`src/rtl/shift_pkg.sv`:
```
// Shared defaults and command type for the shift command buffer.
// The command is the {din, shift} pair later applied to a right barrel shifter.
package shift_pkg;

    localparam int DEF_WIDTH      = 32;
    localparam int DEF_SHIFTWIDTH = 5;
    localparam int DEF_DEPTH      = 4;

    // One buffered command at default widths: operand plus right-shift amount.
    typedef struct packed {
        logic [DEF_WIDTH-1:0]      din;
        logic [DEF_SHIFTWIDTH-1:0] shift;
    } shift_cmd_t;

endpackage

```
`src/rtl/shift_cmd_buffer.sv`:
```
// shift_cmd_buffer: in-order FIFO of {din, shift} commands feeding a right
// barrel shifter. Storage is a plain register array without reset.
// Optional feature: define SHIFT_CMD_BUFFER_BYPASS_EN to let a command reach
// the outputs in the same cycle when the buffer is empty.
//
// Handshake: a transfer happens on a rising edge where valid && ready are both
// high. valid never depends on ready on the same side; out_din/out_shift hold
// stable while out_valid && !out_ready. in_ready depends only on stored state,
// so a full buffer refuses a push even when a pop happens in the same cycle.
module shift_cmd_buffer
    import shift_pkg::*;
#(
    parameter int WIDTH      = DEF_WIDTH,
    parameter int SHIFTWIDTH = DEF_SHIFTWIDTH,
    parameter int DEPTH      = DEF_DEPTH
) (
    input  logic                     clk,
    input  logic                     rst,
    input  logic                     flush,
    input  logic                     in_valid,
    output logic                     in_ready,
    input  logic [WIDTH-1:0]         in_din,
    input  logic [SHIFTWIDTH-1:0]    in_shift,
    output logic                     out_valid,
    input  logic                     out_ready,
    output logic [WIDTH-1:0]         out_din,
    output logic [SHIFTWIDTH-1:0]    out_shift,
    output logic [$clog2(DEPTH):0]   count
);

    localparam int AW = $clog2(DEPTH);
    localparam int CW = AW + 1;
    localparam int EW = WIDTH + SHIFTWIDTH;
    localparam logic [CW-1:0] FULL_CNT = CW'(DEPTH);

    logic [EW-1:0]  mem [DEPTH];
    logic [AW-1:0]  wr_ptr;
    logic [AW-1:0]  rd_ptr;
    logic [CW-1:0]  cnt;
    logic           ready_en;
    logic           stored_valid;
    logic           push;
    logic           bypass_take;
    logic           push_store;
    logic           pop_mem;

    assign stored_valid = (cnt != '0);
    // ready_en keeps in_ready low while rst is held and until the first edge after release.
    assign in_ready     = ready_en && (cnt != FULL_CNT);
    assign push         = in_valid && in_ready;
    assign count        = cnt;

`ifdef SHIFT_CMD_BUFFER_BYPASS_EN
    logic bypass_hit;
    assign bypass_hit  = ready_en && !flush && in_valid && !stored_valid;
    // A bypassed command that is consumed immediately never enters storage.
    assign bypass_take = bypass_hit && out_ready;
`else
    assign bypass_take = 1'b0;
`endif

    // Flush overrides both sides; pointers wrap naturally since DEPTH is a power of two.
    assign push_store = push && !flush && !bypass_take;
    assign pop_mem    = stored_valid && out_ready && !flush;

    // Head presentation: stored head first, optional bypass when empty, zero otherwise.
    always_comb begin
        out_valid = stored_valid;
        out_din   = '0;
        out_shift = '0;
        if (stored_valid) begin
            {out_din, out_shift} = mem[rd_ptr];
        end
`ifdef SHIFT_CMD_BUFFER_BYPASS_EN
        else if (bypass_hit) begin
            out_valid = 1'b1;
            out_din   = in_din;
            out_shift = in_shift;
        end
`endif
    end

    // Enable accepting commands from the first edge after reset release.
    always_ff @(posedge clk or posedge rst) begin
        if (rst) begin
            ready_en <= 1'b0;
        end else begin
            ready_en <= 1'b1;
        end
    end

    // Pointer and occupancy bookkeeping; flush returns to the empty state.
    always_ff @(posedge clk or posedge rst) begin
        if (rst) begin
            wr_ptr <= '0;
            rd_ptr <= '0;
            cnt    <= '0;
        end else if (flush) begin
            wr_ptr <= '0;
            rd_ptr <= '0;
            cnt    <= '0;
        end else begin
            if (push_store) begin
                wr_ptr <= wr_ptr + 1'b1;
            end
            if (pop_mem) begin
                rd_ptr <= rd_ptr + 1'b1;
            end
            case ({push_store, pop_mem})
                2'b10:   cnt <= cnt + 1'b1;
                2'b01:   cnt <= cnt - 1'b1;
                default: cnt <= cnt;
            endcase
        end
    end

    // Command storage; contents are don't-care until written.
    always_ff @(posedge clk) begin
        if (push_store) begin
            mem[wr_ptr] <= {in_din, in_shift};
        end
    end

endmodule

```
`config.mk`:
```
export PLATFORM = asap7
export DESIGN_NAME = shift_cmd_buffer
export DESIGN_NICKNAME = d
export VERILOG_FILES = /design/src/rtl/shift_pkg.sv /design/src/rtl/shift_cmd_buffer.sv
export SDC_FILE = /design/constraint.sdc
export NUM_CORES = 1
export LEC_CHECK = 0
export BUFFER_PORTS_ARGS = -buffer_cell BUFx2_ASAP7_75t_R
export CORE_UTILIZATION = 30
export CORNER = BC
export CTS_CLUSTER_DIAMETER = 30
export DETAILED_ROUTE_END_ITERATION = 7
export REMOVE_ABC_BUFFERS = 1
export SLEW_MARGIN = 20
export SYNTH_ARGS = -nofsm -noshare
export SYNTH_HDL_FRONTEND = slang
export SYNTH_SLANG_ARGS = --single-unit
```
`constraint.sdc`:
```
# times in ps, capacitances in fF
create_clock -name clk -period 210 [get_ports clk]
set_clock_uncertainty 10 [all_clocks]
set_input_delay 21 -clock clk [delete_from_list [all_inputs] [get_ports clk]]
set_output_delay 21 -clock clk [all_outputs]
set_load 5 [all_outputs]
```
`asap7_excerpts/config.mk`:
```
# Excerpt of asap7/config.mk
# The design's config.mk overrides what is set with ?=.
export DONT_USE_CELLS          = *x1p*_ASAP7* *xp*_ASAP7*
export DONT_USE_CELLS          += SDF* ICG*
export PLACE_DENSITY ?= 0.60
export MIN_ROUTING_LAYER       ?= M2
export MIN_CLK_ROUTING_LAYER   ?= M4
export MAX_ROUTING_LAYER       ?= M7
```
`asap7_excerpts/tech.lef`:
```
# Excerpt of asap7/lef/asap7_tech_1x_201209.lef
LAYER M2
  TYPE ROUTING ;
  DIRECTION HORIZONTAL ;
  WIDTH 0.018 ;
  PITCH 0.045 0.036 ;
END M2
LAYER M3
  TYPE ROUTING ;
  DIRECTION VERTICAL ;
  PITCH 0.036 ;
  WIDTH 0.018 ;
END M3
LAYER M4
  TYPE ROUTING ;
  DIRECTION HORIZONTAL ;
  PITCH 0.048 ;
  WIDTH 0.024 ;
END M4
LAYER M5
  TYPE ROUTING ;
  DIRECTION VERTICAL ;
  PITCH 0.048 ;
  WIDTH 0.024 ;
END M5
LAYER M6
  TYPE ROUTING ;
  DIRECTION HORIZONTAL ;
  PITCH 0.064 ;
  WIDTH 0.032 ;
END M6
LAYER M7
  TYPE ROUTING ;
  DIRECTION VERTICAL ;
  PITCH 0.064 ;
  WIDTH 0.032 ;
  TYPE ROUTING ;
  DIRECTION VERTICAL ;
END M7
# Excerpt of asap7/lef/asap7sc7p5t_28_R_1x_220121a.lef
SITE asap7sc7p5t
  CLASS CORE ;
  SIZE 0.054 BY 0.270 ;
END asap7sc7p5t
```
`asap7_excerpts/setRC.tcl`:
```
# Excerpt of asap7/setRC.tcl
# Resistance in kohm and capacitance in fF, per um of wire. Final timing uses extracted values instead.
set_layer_rc -layer M2 -resistance 4.62311E-02 -capacitance 1.84542E-01
set_layer_rc -layer M3 -resistance 3.63251E-02 -capacitance 1.53955E-01
set_layer_rc -layer M4 -resistance 2.03083E-02 -capacitance 1.89434E-01
set_layer_rc -layer M5 -resistance 1.93005E-02 -capacitance 1.71593E-01
set_layer_rc -layer M6 -resistance 1.18619E-02 -capacitance 1.76146E-01
set_layer_rc -layer M7 -resistance 1.25311E-02 -capacitance 1.47030E-01
set_wire_rc -signal -resistance 3.23151E-02 -capacitance 1.73323E-01
set_wire_rc -clock -resistance 5.13971E-02 -capacitance 1.44549E-01
```
`asap7_excerpts/cells.lib`:
```
/* An excerpt, not the whole library; the values are those that the flow read. Cells: for some kinds
   of gate, the type with the most total area after synthesis of run 1. Some cells of the worst
   setup path after synthesis of run 1 are included. Some of that path's arcs have their delay
   table, with only the index points near the path's slews and loads. Where several tables fit an
   arc's edges, the slowest sets its delay; tables that set no delay on this path are left out.
   Further tables are examples, with their first few index points only. All files have the units and
   conditions of the first. Other cells, attributes and tables are omitted. */
/* asap7/lib/NLDM/asap7sc7p5t_AO_RVT_FF_nldm_211120.lib.gz */
library (asap7sc7p5t_AO_RVT_FF_nldm_211120) {
  delay_model : table_lookup;
  capacitive_load_unit (1,ff);
  leakage_power_unit : "1pW";
  time_unit : "1ps";
  voltage_unit : "1V";
  nom_temperature : 0;
  nom_voltage : 0.77;
  operating_conditions (PVT_0P77V_0C) {
    process : 1;
    temperature : 0;
    voltage : 0.77;
  }
  lu_table_template (delay_template_7x7_x1) {
    variable_1 : input_net_transition;
    variable_2 : total_output_net_capacitance;
  }
  cell (AO21x2_ASAP7_75t_R) {
    area : 0.10206;
    leakage_power () {
      value : 117.924;
    }
    pin (Y) {
      direction : output;
      function : "(A1 * A2) + (B)";
      timing () {
        related_pin : "B";
        timing_sense : positive_unate;
        timing_type : combinational;
        when : "(!A1 * !A2)";
        cell_rise (delay_template_7x7_x1) {
          index_1 ("5, 10");
          index_2 ("1.44, 2.88");
          values ( \
            "11.7971, 13.9988", \
            "13.3246, 15.5158" \
          );
        }
      }
    }
    pin (A1) {
      direction : input;
      capacitance : 0.619635;
      rise_capacitance : 0.619635;
      fall_capacitance : 0.612907;
    }
    pin (A2) {
      direction : input;
      capacitance : 0.635558;
      rise_capacitance : 0.635482;
      fall_capacitance : 0.635558;
    }
    pin (B) {
      direction : input;
      capacitance : 0.635811;
      rise_capacitance : 0.628616;
      fall_capacitance : 0.635811;
    }
  }
}
/* asap7/lib/NLDM/asap7sc7p5t_INVBUF_RVT_FF_nldm_220122.lib.gz */
library (asap7sc7p5t_INVBUF_RVT_FF_nldm_211120) {
  lu_table_template (delay_template_7x7_x1) {
    variable_1 : input_net_transition;
    variable_2 : total_output_net_capacitance;
  }
  cell (BUFx6f_ASAP7_75t_R) {
    area : 0.1458;
    pin (Y) {
      direction : output;
      function : "A";
      timing () {
        related_pin : "A";
        timing_sense : positive_unate;
        timing_type : combinational;
        cell_rise (delay_template_7x7_x1) {
          index_1 ("10, 20, 40");
          index_2 ("2.88, 5.76, 11.52");
          values ( \
            "12.7552, 14.4453, 17.3573", \
            "15.2904, 17.0001, 19.9247", \
            "18.7636, 20.5212, 23.5191" \
          );
        }
      }
    }
    pin (A) {
      direction : input;
      capacitance : 1.33316;
      rise_capacitance : 1.33316;
      fall_capacitance : 1.32962;
    }
  }
  cell (INVx2_ASAP7_75t_R) {
    area : 0.05832;
    pin (Y) {
      direction : output;
      function : "!A";
      timing () {
        related_pin : "A";
        timing_sense : negative_unate;
        timing_type : combinational;
        cell_rise (delay_template_7x7_x1) {
          index_1 ("40, 80, 160");
          index_2 ("5.76, 11.52, 23.04");
          values ( \
            "21.1601, 30.3434, 45.7047", \
            "28.4331, 40.8575, 59.4439", \
            "38.5863, 55.3843, 80.322" \
          );
        }
      }
    }
    pin (A) {
      direction : input;
      capacitance : 1.32045;
      rise_capacitance : 1.31949;
      fall_capacitance : 1.32045;
    }
  }
}
/* asap7/lib/NLDM/asap7sc7p5t_OA_RVT_FF_nldm_211120.lib.gz */
library (asap7sc7p5t_OA_RVT_FF_nldm_211120) {
  cell (OA211x2_ASAP7_75t_R) {
    area : 0.11664;
    leakage_power () {
      value : 109.87;
    }
    pin (Y) {
      direction : output;
      function : "(A1 * B * C) + (A2 * B * C)";
    }
    pin (A1) {
      direction : input;
      capacitance : 0.541166;
      rise_capacitance : 0.536639;
      fall_capacitance : 0.541166;
    }
    pin (A2) {
      direction : input;
      capacitance : 0.570419;
      rise_capacitance : 0.570067;
      fall_capacitance : 0.570419;
    }
    pin (B) {
      direction : input;
      capacitance : 0.437017;
      rise_capacitance : 0.437017;
      fall_capacitance : 0.430291;
    }
    pin (C) {
      direction : input;
      capacitance : 0.447261;
      rise_capacitance : 0.447261;
      fall_capacitance : 0.439142;
    }
  }
}
/* asap7/lib/NLDM/asap7sc7p5t_SIMPLE_RVT_FF_nldm_211120.lib.gz */
library (asap7sc7p5t_SIMPLE_RVT_FF_nldm_250407) {
  lu_table_template (delay_template_7x7) {
    variable_1 : input_net_transition;
    variable_2 : total_output_net_capacitance;
  }
  cell (AND4x1_ASAP7_75t_R) {
    area : 0.10206;
    pin (Y) {
      direction : output;
      function : "(A * B * C * D)";
      timing () {
        related_pin : "D";
        timing_sense : positive_unate;
        timing_type : combinational;
        cell_rise (delay_template_7x7) {
          index_1 ("5, 10, 20, 40");
          index_2 ("1.44, 2.88");
          values ( \
            "24.4278, 29.2699", \
            "25.022, 29.858", \
            "26.0617, 30.894", \
            "27.5692, 32.4811" \
          );
        }
      }
    }
    pin (A) {
      direction : input;
      capacitance : 0.65759;
      rise_capacitance : 0.656388;
      fall_capacitance : 0.65759;
    }
    pin (B) {
      direction : input;
      capacitance : 0.613859;
      rise_capacitance : 0.613859;
      fall_capacitance : 0.603316;
    }
    pin (C) {
      direction : input;
      capacitance : 0.612111;
      rise_capacitance : 0.612111;
      fall_capacitance : 0.600632;
    }
    pin (D) {
      direction : input;
      capacitance : 0.630056;
      rise_capacitance : 0.630056;
      fall_capacitance : 0.617848;
    }
  }
  cell (NAND2x1_ASAP7_75t_R) {
    area : 0.08748;
    cell_leakage_power : 73.0228;
    leakage_power () {
      value : 73.0228;
    }
    pin (Y) {
      direction : output;
      function : "(!A) + (!B)";
    }
    pin (A) {
      direction : input;
      capacitance : 1.07898;
      rise_capacitance : 1.07898;
      fall_capacitance : 1.04531;
    }
    pin (B) {
      direction : input;
      capacitance : 1.08055;
      rise_capacitance : 1.07894;
      fall_capacitance : 1.08055;
    }
  }
  cell (NOR2x1_ASAP7_75t_R) {
    area : 0.08748;
    cell_leakage_power : 45.8729;
    leakage_power () {
      value : 45.8729;
    }
    pin (Y) {
      direction : output;
      function : "(!A * !B)";
    }
    pin (A) {
      direction : input;
      capacitance : 1.08944;
      rise_capacitance : 1.05275;
      fall_capacitance : 1.08944;
    }
    pin (B) {
      direction : input;
      capacitance : 1.10419;
      rise_capacitance : 1.10419;
      fall_capacitance : 1.10223;
    }
  }
}
/* asap7/lib/NLDM/asap7sc7p5t_SEQ_RVT_FF_nldm_220123.lib */
library (asap7sc7p5t_SEQ_RVT_FF_nldm_220123) {
  lu_table_template (delay_template_7x7) {
    variable_1 : input_net_transition;
    variable_2 : total_output_net_capacitance;
  }
  power_lut_template (passive_power_template_7x1) {
    variable_1 : input_transition_time;
  }
  cell (DFFASRHQNx1_ASAP7_75t_R) {
    area : 0.37908;
    pin (QN) {
      direction : output;
      function : "IQN";
      timing () {
        related_pin : "CLK";
        timing_sense : non_unate;
        timing_type : rising_edge;
        cell_fall (delay_template_7x7) {
          index_1 ("5, 10");
          index_2 ("1.44, 2.88, 5.76, 11.52");
          values ( \
            "40.4407, 46.7566, 56.3899, 71.9257", \
            "41.9779, 48.2945, 57.9249, 73.4601" \
          );
        }
      }
    }
    pin (CLK) {
      direction : input;
      capacitance : 0.503152;
      rise_capacitance : 0.503152;
      fall_capacitance : 0.502958;
    }
    pin (D) {
      direction : input;
      capacitance : 0.623429;
      rise_capacitance : 0.623429;
      fall_capacitance : 0.620511;
    }
    pin (RESETN) {
      direction : input;
      capacitance : 0.802909;
      rise_capacitance : 0.802909;
      fall_capacitance : 0.800303;
    }
    pin (SETN) {
      direction : input;
      capacitance : 1.16446;
      rise_capacitance : 1.16211;
      fall_capacitance : 1.16446;
    }
    ff (IQN,IQNN) {
      clear : "!SETN";
      clocked_on : "CLK";
      next_state : "!D";
      preset : "!RESETN";
    }
  }
  cell (DFFHQNx1_ASAP7_75t_R) {
    area : 0.2916;
    leakage_power () {
      value : 150.698;
    }
    pin (QN) {
      direction : output;
      function : "IQN";
    }
    pin (CLK) {
      direction : input;
      capacitance : 0.52201;
      rise_capacitance : 0.517449;
      fall_capacitance : 0.52201;
      internal_power () {
        when : "(!D * !QN)";
        fall_power (passive_power_template_7x1) {
          index_1 ("5, 10");
          values ( \
            "0.729938, 0.724046" \
          );
        }
      }
    }
    pin (D) {
      direction : input;
      capacitance : 0.62135;
      rise_capacitance : 0.62135;
      fall_capacitance : 0.619256;
    }
    ff (IQN,IQNN) {
      clocked_on : "CLK";
      next_state : "!D";
    }
  }
}
```
# ---- The excerpt's cells in the synthesized netlist of run 1
# cell_type count total_area_um2
set synth_cells_by_type {}
lappend synth_cells_by_type {DFFHQNx1 148 43.157}
lappend synth_cells_by_type {NOR2x1 112 9.798}
lappend synth_cells_by_type {AO21x2 90 9.185}
lappend synth_cells_by_type {OA211x2 74 8.631}
lappend synth_cells_by_type {NAND2x1 81 7.086}
lappend synth_cells_by_type {DFFASRHQNx1 8 3.033}
lappend synth_cells_by_type {BUFx6f 9 1.312}
lappend synth_cells_by_type {AND4x1 6 0.612}
lappend synth_cells_by_type {INVx2 3 0.175}
lappend synth_cells_by_type {{other types (20)} 296 24.363}
lappend synth_cells_by_type {{all cells} 827 107.353}

# ---- Worst setup path after synthesis of run 1, arc by arc
# OpenSTA, ideal clock, no wires.
dict set report synth_path_start {
  path_kind {register to register}
  launch_clock_arrival_ps 0.0
}
# cell_type pins edge_in_out in_slew_ps fanout output_load_fF arc_delay_ps t_out_ps
set synth_path_arcs {}
lappend synth_path_arcs {DFFASRHQNx1 {CLK to QN} {rise to fall} 0.0 7 5.67 54.6 54.6}
lappend synth_path_arcs {INVx2 {A to Y} {fall to rise} 40.1 3 6.71 22.7 77.2}
lappend synth_path_arcs {OR3x2 {C to Y} {rise to rise} 28.6 8 5.45 24.3 101.6}
lappend synth_path_arcs {AND4x1 {D to Y} {rise to rise} 19.1 2 2.65 30.0 131.6}
lappend synth_path_arcs {BUFx6f {A to Y} {rise to rise} 21.7 10 8.03 18.5 150.1}
lappend synth_path_arcs {BUFx6f {A to Y} {rise to rise} 11.8 10 5.76 14.9 165.0}
lappend synth_path_arcs {AND2x2 {B to Y} {rise to rise} 9.2 1 0.63 14.4 179.3}
lappend synth_path_arcs {AO21x2 {B to Y} {rise to rise} 6.1 1 0.62 10.9 190.2}
dict set report synth_path_end {
  t_arrival_ps 190.2
  required_ps 185.0
  path_slack_ps -5.3
}

==> impl_metrics.env, run 1 <==
export IMPL_synthCells=827
export IMPL_cp_common_cell="BUFx6f"
export IMPL_drt_iter0_drc=152
export IMPL_cts_buffers=17
export IMPL_setup_violations=138
export IMPL_synth_distinct_cells=29
export IMPL_leakage_nw=122
export IMPL_powerDensity_nw_per_um2=27500
export IMPL_cts_tree="done"
export IMPL_coreArea_um2=351
export IMPL_yosys_warnings=1
export IMPL_drt_total_wl_um=2710
export IMPL_cts_sinks=156
export IMPL_crit_fanout=7
export IMPL_ctsRootBufferMaster="BUFx4"
export IMPL_whs_ps=2.92
export IMPL_crit_family="buffers and inverters"
export IMPL_synth_seq_cells=156
export IMPL_placement_rows=69
export IMPL_start_util_pct=30.6
export IMPL_maxUsedRoutingLayer="M5"
export IMPL_routed_wl_m3_um=1370
export IMPL_die_x_um=20.9
export IMPL_yosys_most_used_dff="DFFHQNx1"
export IMPL_wl_m2_um=1100
export IMPL_seq_area_frac_synth_pct=43.0
export IMPL_clk_pin_slew_ps=13
export IMPL_diodes=0
export IMPL_cp_slowest_cell="DFFASRHQNx1"
export IMPL_clk_path_buf_depth=2
export IMPL_die_y_um=20.9
export IMPL_worstPathRequired_ps=179
export IMPL_fin_area_um2=153
export IMPL_postRouteAntennaNets=0
export IMPL_io_buffers=83
export IMPL_dp_hpwl_um=1470
export IMPL_worstPathArrival_ps=236
export IMPL_overflow=0
export IMPL_synth_area_um2=107
export IMPL_area_growth_pct=43.0
export IMPL_cts_max_level=4
export IMPL_drcViolationCount=0
export IMPL_fin_nets=1186
export IMPL_max_vdd_ir_drop_v=0.00817
export IMPL_layout_drive_gt1_share_pct=59.6
export IMPL_critical_path_class="flop to primary output"
export IMPL_cpPeakStageDelay_ps=45
export IMPL_violations="negative setup slack"
export IMPL_worst_slack_ps=-57.3
export IMPL_worstMarginPinSlew_ps=68.6
export IMPL_critPathLaunchType="flop"
export IMPL_dpl_cell_area_um2=116
export IMPL_grt_pass1_wl_um=3630
export IMPL_dieArea_um2=437
export IMPL_drv_cap=0
export IMPL_via_per_inst=6.47
export IMPL_grt_pass1_vias=7299
export IMPL_cp_num_buf_inv=4
export IMPL_total_power_mw=4.22
export IMPL_syn_area_per_cell_um2=0.130
export IMPL_hp_class="primary input to flop"
export IMPL_crit_path_end_kind="primary output"
export IMPL_slew_violations=0
export IMPL_crit_chain="BUFx6f, BUFx24, BUFx6f, NAND2x2, OA211x2, OA21x2, BUFx6f"
export IMPL_relSlewSlack_pct=78.6
export IMPL_clk_latency_ps=63
export IMPL_finalHoldViolCount=0
export IMPL_io_pins=84
export IMPL_groute_usage_overall_pct=6.53
export IMPL_max_freq_mhz=3740
export IMPL_fill_cells=1680
export IMPL_firstDrtPassIters=4
export IMPL_wl_per_cell_um=2.09
export IMPL_fin_crit_ps=267
export IMPL_m4_length_um=183
export IMPL_status="complete, but fails checks"
export IMPL_gp_congestion=0.527
export IMPL_synthArstFlopShare_pct=5.13
export IMPL_rsz0062_at_grt="yes"
export IMPL_grt_max_degree=37
export IMPL_finalCritPeriodShare_pct=127
export IMPL_vias=8382
-- layer usage --
metal,vias up,global-route usage [%]
M7,-,0
M6,0,0
M5,0,1.55
M4,67,1.77
M3,365,13.3
M2,4616,15.1
M1,3334,-
-- logic make-up (layout without fill, tap and decap cells) --
| family | Yosys count | in the layout | synth area share, % |
|---|---|---|---|
| AO/OA/AOI/OAI | 265 | 265 | 25.5 |
| other | 1 | 9 | 0.0407 |
| XOR/XNOR | 2 | 2 | 0.299 |
| flip-flops | 156 | 156 | 43.0 |
| AND/OR/NAND/NOR | 254 | 254 | 20.9 |
| buffers and inverters | 149 | 471 | 10.3 |
-- where the power goes --
part	leakage (nW)	total (mW)	internal (mW)	switching (mW)
Clock	5.16	1.14	0.656	0.483
Sequential	23.2	1.68	1.47	0.205
Combinational	94.2	1.40	0.860	0.539
-- cell usage in the layout (no fill, tap or decap), types with 2 or more instances in the layout --
cell type      n
AND2x2        27
AND2x4        13
AND3x1         5
AND4x1         2
AND4x2         4
AO21x1        60
AO21x2        90
BUFx10        16
BUFx12f       25
BUFx16f        5
BUFx2        195
BUFx24         4
BUFx3         38
BUFx4          4
BUFx4f         9
BUFx6f        75
BUFx8          2
DFFASRHQNx1    8
DFFHQNx1     148
INVx1         83
INVx3          4
INVx5          6
NAND2x1       67
NAND2x2       14
NOR2x1        75
NOR2x2        37
OA211x2       74
OA21x2        38
OAI21x1        2
OR3x1          5
OR4x1          2
TIEHIx1        9
-- layout make-up --
cell class	count	area [µm²]	area share, %
clock inverters	9	1.08	0.703
flip-flops and latches	156	46.2	30.1
well taps	138	4.02	2.62
multi-input cells	521	54.0	35.2
inverters	87	3.95	2.57
clock buffers	23	4.69	3.06
repair buffers	352	39.1	25.5
tie cells	9	0.394	0.257
-- path summary, 6_finish.rpt --
path,to,slack (ps),start,cells after the start
worst max register to register,mem[3][18]$_DFFE_PP_,-10,count[0]$_DFFE_PP0P_,10
worst min-delay path,mem[0][31]$_DFFE_PP_,3,in_din[26],5
min in group asynchronous,count[2]$_DFFE_PP0P_,10,rst,7
max in group asynchronous,wr_ptr[1]$_DFFE_PP0P_,161,rst,7
worst min register to register,mem[3][4]$_DFFE_PP_,34,mem[3][4]$_DFFE_PP_,2
worst max-delay path,out_din[21],-57,rd_ptr[0]$_DFFE_PP0P_,7
-- state kept, by name, indices dropped and copies added (netlist names) --
name and flops:
count 3, mem 148, rd_ptr 2, ready_en 1, wr_ptr 2
-- tightest hold or removal path: cells and delay by family --
family | cells | cell delay (ps)
AOI/OAI and AO/OA | 1 | 15
buffers and inverters | 4 | 50
-- Yosys cell counts (2+ instances only) --
library cell / instances / area, µm²
NAND2x1: 81 / 7.09
BUFx4f: 3 / 0.350
BUFx2: 32 / 2.33
BUFx3: 9 / 0.787
NOR2x1: 112 / 9.80
AO21x1: 60 / 5.25
AND3x1: 5 / 0.437
OAI21x1: 2 / 0.233
DFFHQNx1: 148 / 43.2
OR3x1: 5 / 0.437
AO21x2: 90 / 9.19
OA211x2: 74 / 8.63
AND2x2: 40 / 3.50
BUFx12f: 9 / 2.36
OR4x1: 2 / 0.204
INVx1: 83 / 3.63
INVx2: 3 / 0.175
AND4x1: 6 / 0.612
OA21x2: 38 / 3.88
BUFx6f: 9 / 1.31
DFFASRHQNx1: 8 / 3.03
-- through the flow --
step	setup WS [ps]	utilization (%)	instances	setup TNS (ps)
finish	-57.3	43.7	1295	-2315
global route	-63.6	43.7	1295	-3062
global placement	6.14	33.0	1034	0
floorplan	-278	-	773	-31315
CTS	-53.9	39.4	1240	-1814
detailed placement	9.90	33.0	1034	0
-- repair_timing --
action	in CTS	in global routing
hold buffers	149	0
setup endpoints to repair	39	136
pin swaps	6	29
setup buffers	17	28
gates cloned	8	28
hold endpoints to repair	163	0
resized for setup	112	191
No activity file was read; power rests on OpenSTA's default activity.
==> inputs of run 2 (changes only) <==
RECOVER_POWER = 100   (was default)
==> run 2 against run 1 <==
Effect of this change:
- power fell by 0.15%
- largest cell class unchanged
- core utilization decreased by 0.071 points
- combinational power is essentially flat
- setup slack got worse by 0.080 ps
- critical path depth stayed put
- the run still ends with negative setup slack unresolved
- die area unchanged
- final cell count is the same
- critical endpoint unchanged
- clock power hardly changed
- register-to-register slack lost 9.9 ps
==> impl_metrics.env, run 2 (same netlist as run 1, synthesis figures left out) <==
export IMPL_tns_ps=-3053
export IMPL_drt_total_wl_um=2710
export IMPL_relSlewSlack_pct=77.6
export IMPL_powerDensity_nw_per_um2=27500
export IMPL_cp_num_buf_inv=4
export IMPL_gp_congestion=0.527
export IMPL_whs_ps=2.92
export IMPL_r2r_end="mem[0][33]$_DFFE_PP_"
export IMPL_wl_m2_um=1100
export IMPL_crit_family="buffers and inverters"
export IMPL_largest_reg_flops=148
export IMPL_routed_wl_m3_um=1370
export IMPL_io_buffers=83
export IMPL_m4_length_um=184
export IMPL_pre_cts_ws_ps=9.90
export IMPL_area_growth_pct=42.7
export IMPL_m4_usage_pct=1.77
export IMPL_rsz0062_at_grt="yes"
export IMPL_overflow=0
export IMPL_hold_path_depth=5
export IMPL_drcViolationCount=0
export IMPL_layout_drive_gt1_share_pct=59.4
export IMPL_drt_iter0_drc=163
export IMPL_fin_area_um2=153
export IMPL_max_vdd_ir_drop_v=0.00817
export IMPL_die_x_um=20.9
export IMPL_hold_path_endpoint="mem[0][31]$_DFFE_PP_"
export IMPL_power_frac_comb_pct=33.1
export IMPL_final_cell_mix="BUFx2 (197), DFFHQNx1 (148), AO21x2 (90)"
export IMPL_r2r_start="count[0]$_DFFE_PP0P_"
export IMPL_worstPathArrival_ps=236
export IMPL_slew_violations=0
export IMPL_crit_fanout=7
export IMPL_max_freq_mhz=3740
export IMPL_critPathLaunchType="flop"
export IMPL_crit_chain="BUFx6f, BUFx24, BUFx6f, NAND2x2, OA211x2, OA21x2, BUFx6f"
export IMPL_hp_class="primary input to flop"
export IMPL_cts_sinks=156
export IMPL_wl_per_cell_um=2.10
export IMPL_leakage_nw=122
export IMPL_firstDrtPassIters=4
export IMPL_io_pins=84
export IMPL_finalCritPeriodShare_pct=127
export IMPL_cts_buffers=17
export IMPL_cts_max_level=4
export IMPL_layout_commonest_cell="BUFx2"
export IMPL_worstPathRequired_ps=179
export IMPL_cp_common_cell="BUFx6f"
export IMPL_grt_pass1_wl_um=3630
export IMPL_ctsRootBufferMaster="BUFx4"
export IMPL_top_usage_layer="M2"
export IMPL_dieArea_um2=437
export IMPL_start_util_pct=30.6
export IMPL_power_frac_clock_pct=27.1
export IMPL_switching_share_pct=29.1
export IMPL_finalHoldViolCount=0
export IMPL_placement_rows=69
export IMPL_coreArea_um2=351
export IMPL_diodes=0
export IMPL_drv_cap=0
export IMPL_groute_usage_overall_pct=6.53
export IMPL_critical_path_class="flop to primary output"
export IMPL_hold_start="in_din[26]"
export IMPL_grt_pass1_vias=7299
export IMPL_setup_violations=186
export IMPL_cts_tree="done"
export IMPL_postRouteAntennaNets=0
export IMPL_crit_path_end_kind="primary output"
export IMPL_clk_latency_ps=63
export IMPL_dp_hpwl_um=1470
export IMPL_grtUsagem2_pct=15.1
export IMPL_cp_slowest_cell="DFFASRHQNx1"
export IMPL_reg2reg_depth=8
export IMPL_stdcell_count=1295
export IMPL_violations="negative setup slack"
export IMPL_fin_crit_ps=267
export IMPL_via_per_inst=6.47
export IMPL_worstMarginPinSlew_ps=71.8
export IMPL_clk_path_buf_depth=2
export IMPL_worst_r2r_setup_slack_ps=-20
export IMPL_vias=8380
export IMPL_status="complete, but fails checks"
export IMPL_clk_pin_slew_ps=13
export IMPL_seqPwrFrac_pct=39.9
export IMPL_cpPeakStageDelay_ps=45
export IMPL_p_int_mw=2.99
export IMPL_fin_nets=1186
export IMPL_die_y_um=20.9
export IMPL_m3_usage_pct=13.3
export IMPL_grt_max_degree=37
export IMPL_power_switching_mw=1.22
export IMPL_dpl_cell_area_um2=116
export IMPL_worst_slack_ps=-57.4
export IMPL_regMostFlops="mem"
export IMPL_placed_cells=1034
-- run 2: timing repair --
| item | in CTS | in global routing |
|---|---|---|
| pin swaps | 6 | 29 |
| gates cloned | 8 | 28 |
| gates resized for setup | 112 | 191 |
| endpoints found under the setup margin | 39 | 136 |
| setup buffers | 17 | 28 |
| hold buffers | 149 | 0 |
| endpoints found under the hold margin | 163 | 0 |
-- run 2: worst register-to-register path, stage delays in order, from the launching register on --
cell and delay, ps:
DFFASRHQNx1 42, BUFx2 17, INVx1 10, OR3x2 18, BUFx6f 15, AND4x1 40
BUFx12f 21, NOR2x1 35, AO21x1 17
-- run 2: power groups by stage --
stage          logic (mW)  clock network (mW)  registers, mW
2_1_floorplan       0.843                   0           1.71
3_3_place_gp         1.02                   0           1.68
3_5_place_dp         1.03                   0           1.68
4_1_cts              1.24                1.15           1.64
5_1_grt              1.45                1.18           1.69
6_report             1.39                1.14           1.68
-- run 2: worst max-delay path by stage --
| stage | slack, ps | endpoint | depth (start not counted) | startpoint |
|---|---|---|---|---|
| finish | -57 | out_din[21] | 7 | rd_ptr[0]$_DFFE_PP0P_ |
| global route | -64 | out_din[21] | 7 | rd_ptr[0]$_DFFE_PP0P_ |
| CTS | -54 | out_din[0] | 6 | rd_ptr[0]$_DFFE_PP0P_ |
| detailed placement | 10 | mem[3][9]$_DFFE_PP_ | 6 | ready_en$_DFF_PP0_ |
| global placement | 6 | out_din[14] | 5 | rd_ptr[0]$_DFFE_PP0P_ |
| floorplan | -278 | rd_ptr[1]$_DFFE_PP0P_ | 3 | rd_ptr[0]$_DFFE_PP0P_ |
-- run 2: final cells by class --
type / count / area (µm²)
timing repair buffer: 352 / 39.0
clock inverter: 9 / 1.08
sequential: 156 / 46.2
clock buffer: 23 / 4.69
fill: 1682 / 198
tie: 9 / 0.394
multi-input combinational: 521 / 53.9
tap: 138 / 4.02
inverter: 87 / 3.92
-- run 2: per-layer routing --
metal  vias up  share of wire [%]
M7           -                  0
M6           0                  0
M5           0                2.2
M4          67                6.8
M3         370                 51
M2        4608                 40
M1        3335                  -
-- run 2: metrics by stage --
stage | power (mW) | utilization [%]
final | 4.21 | 43.6
after global routing | 4.32 | 43.6
after CTS | 4.03 | 39.4
after detailed placement | 2.70 | 33.0
after global placement | 2.70 | 33.0
after floorplan | 2.55 | -
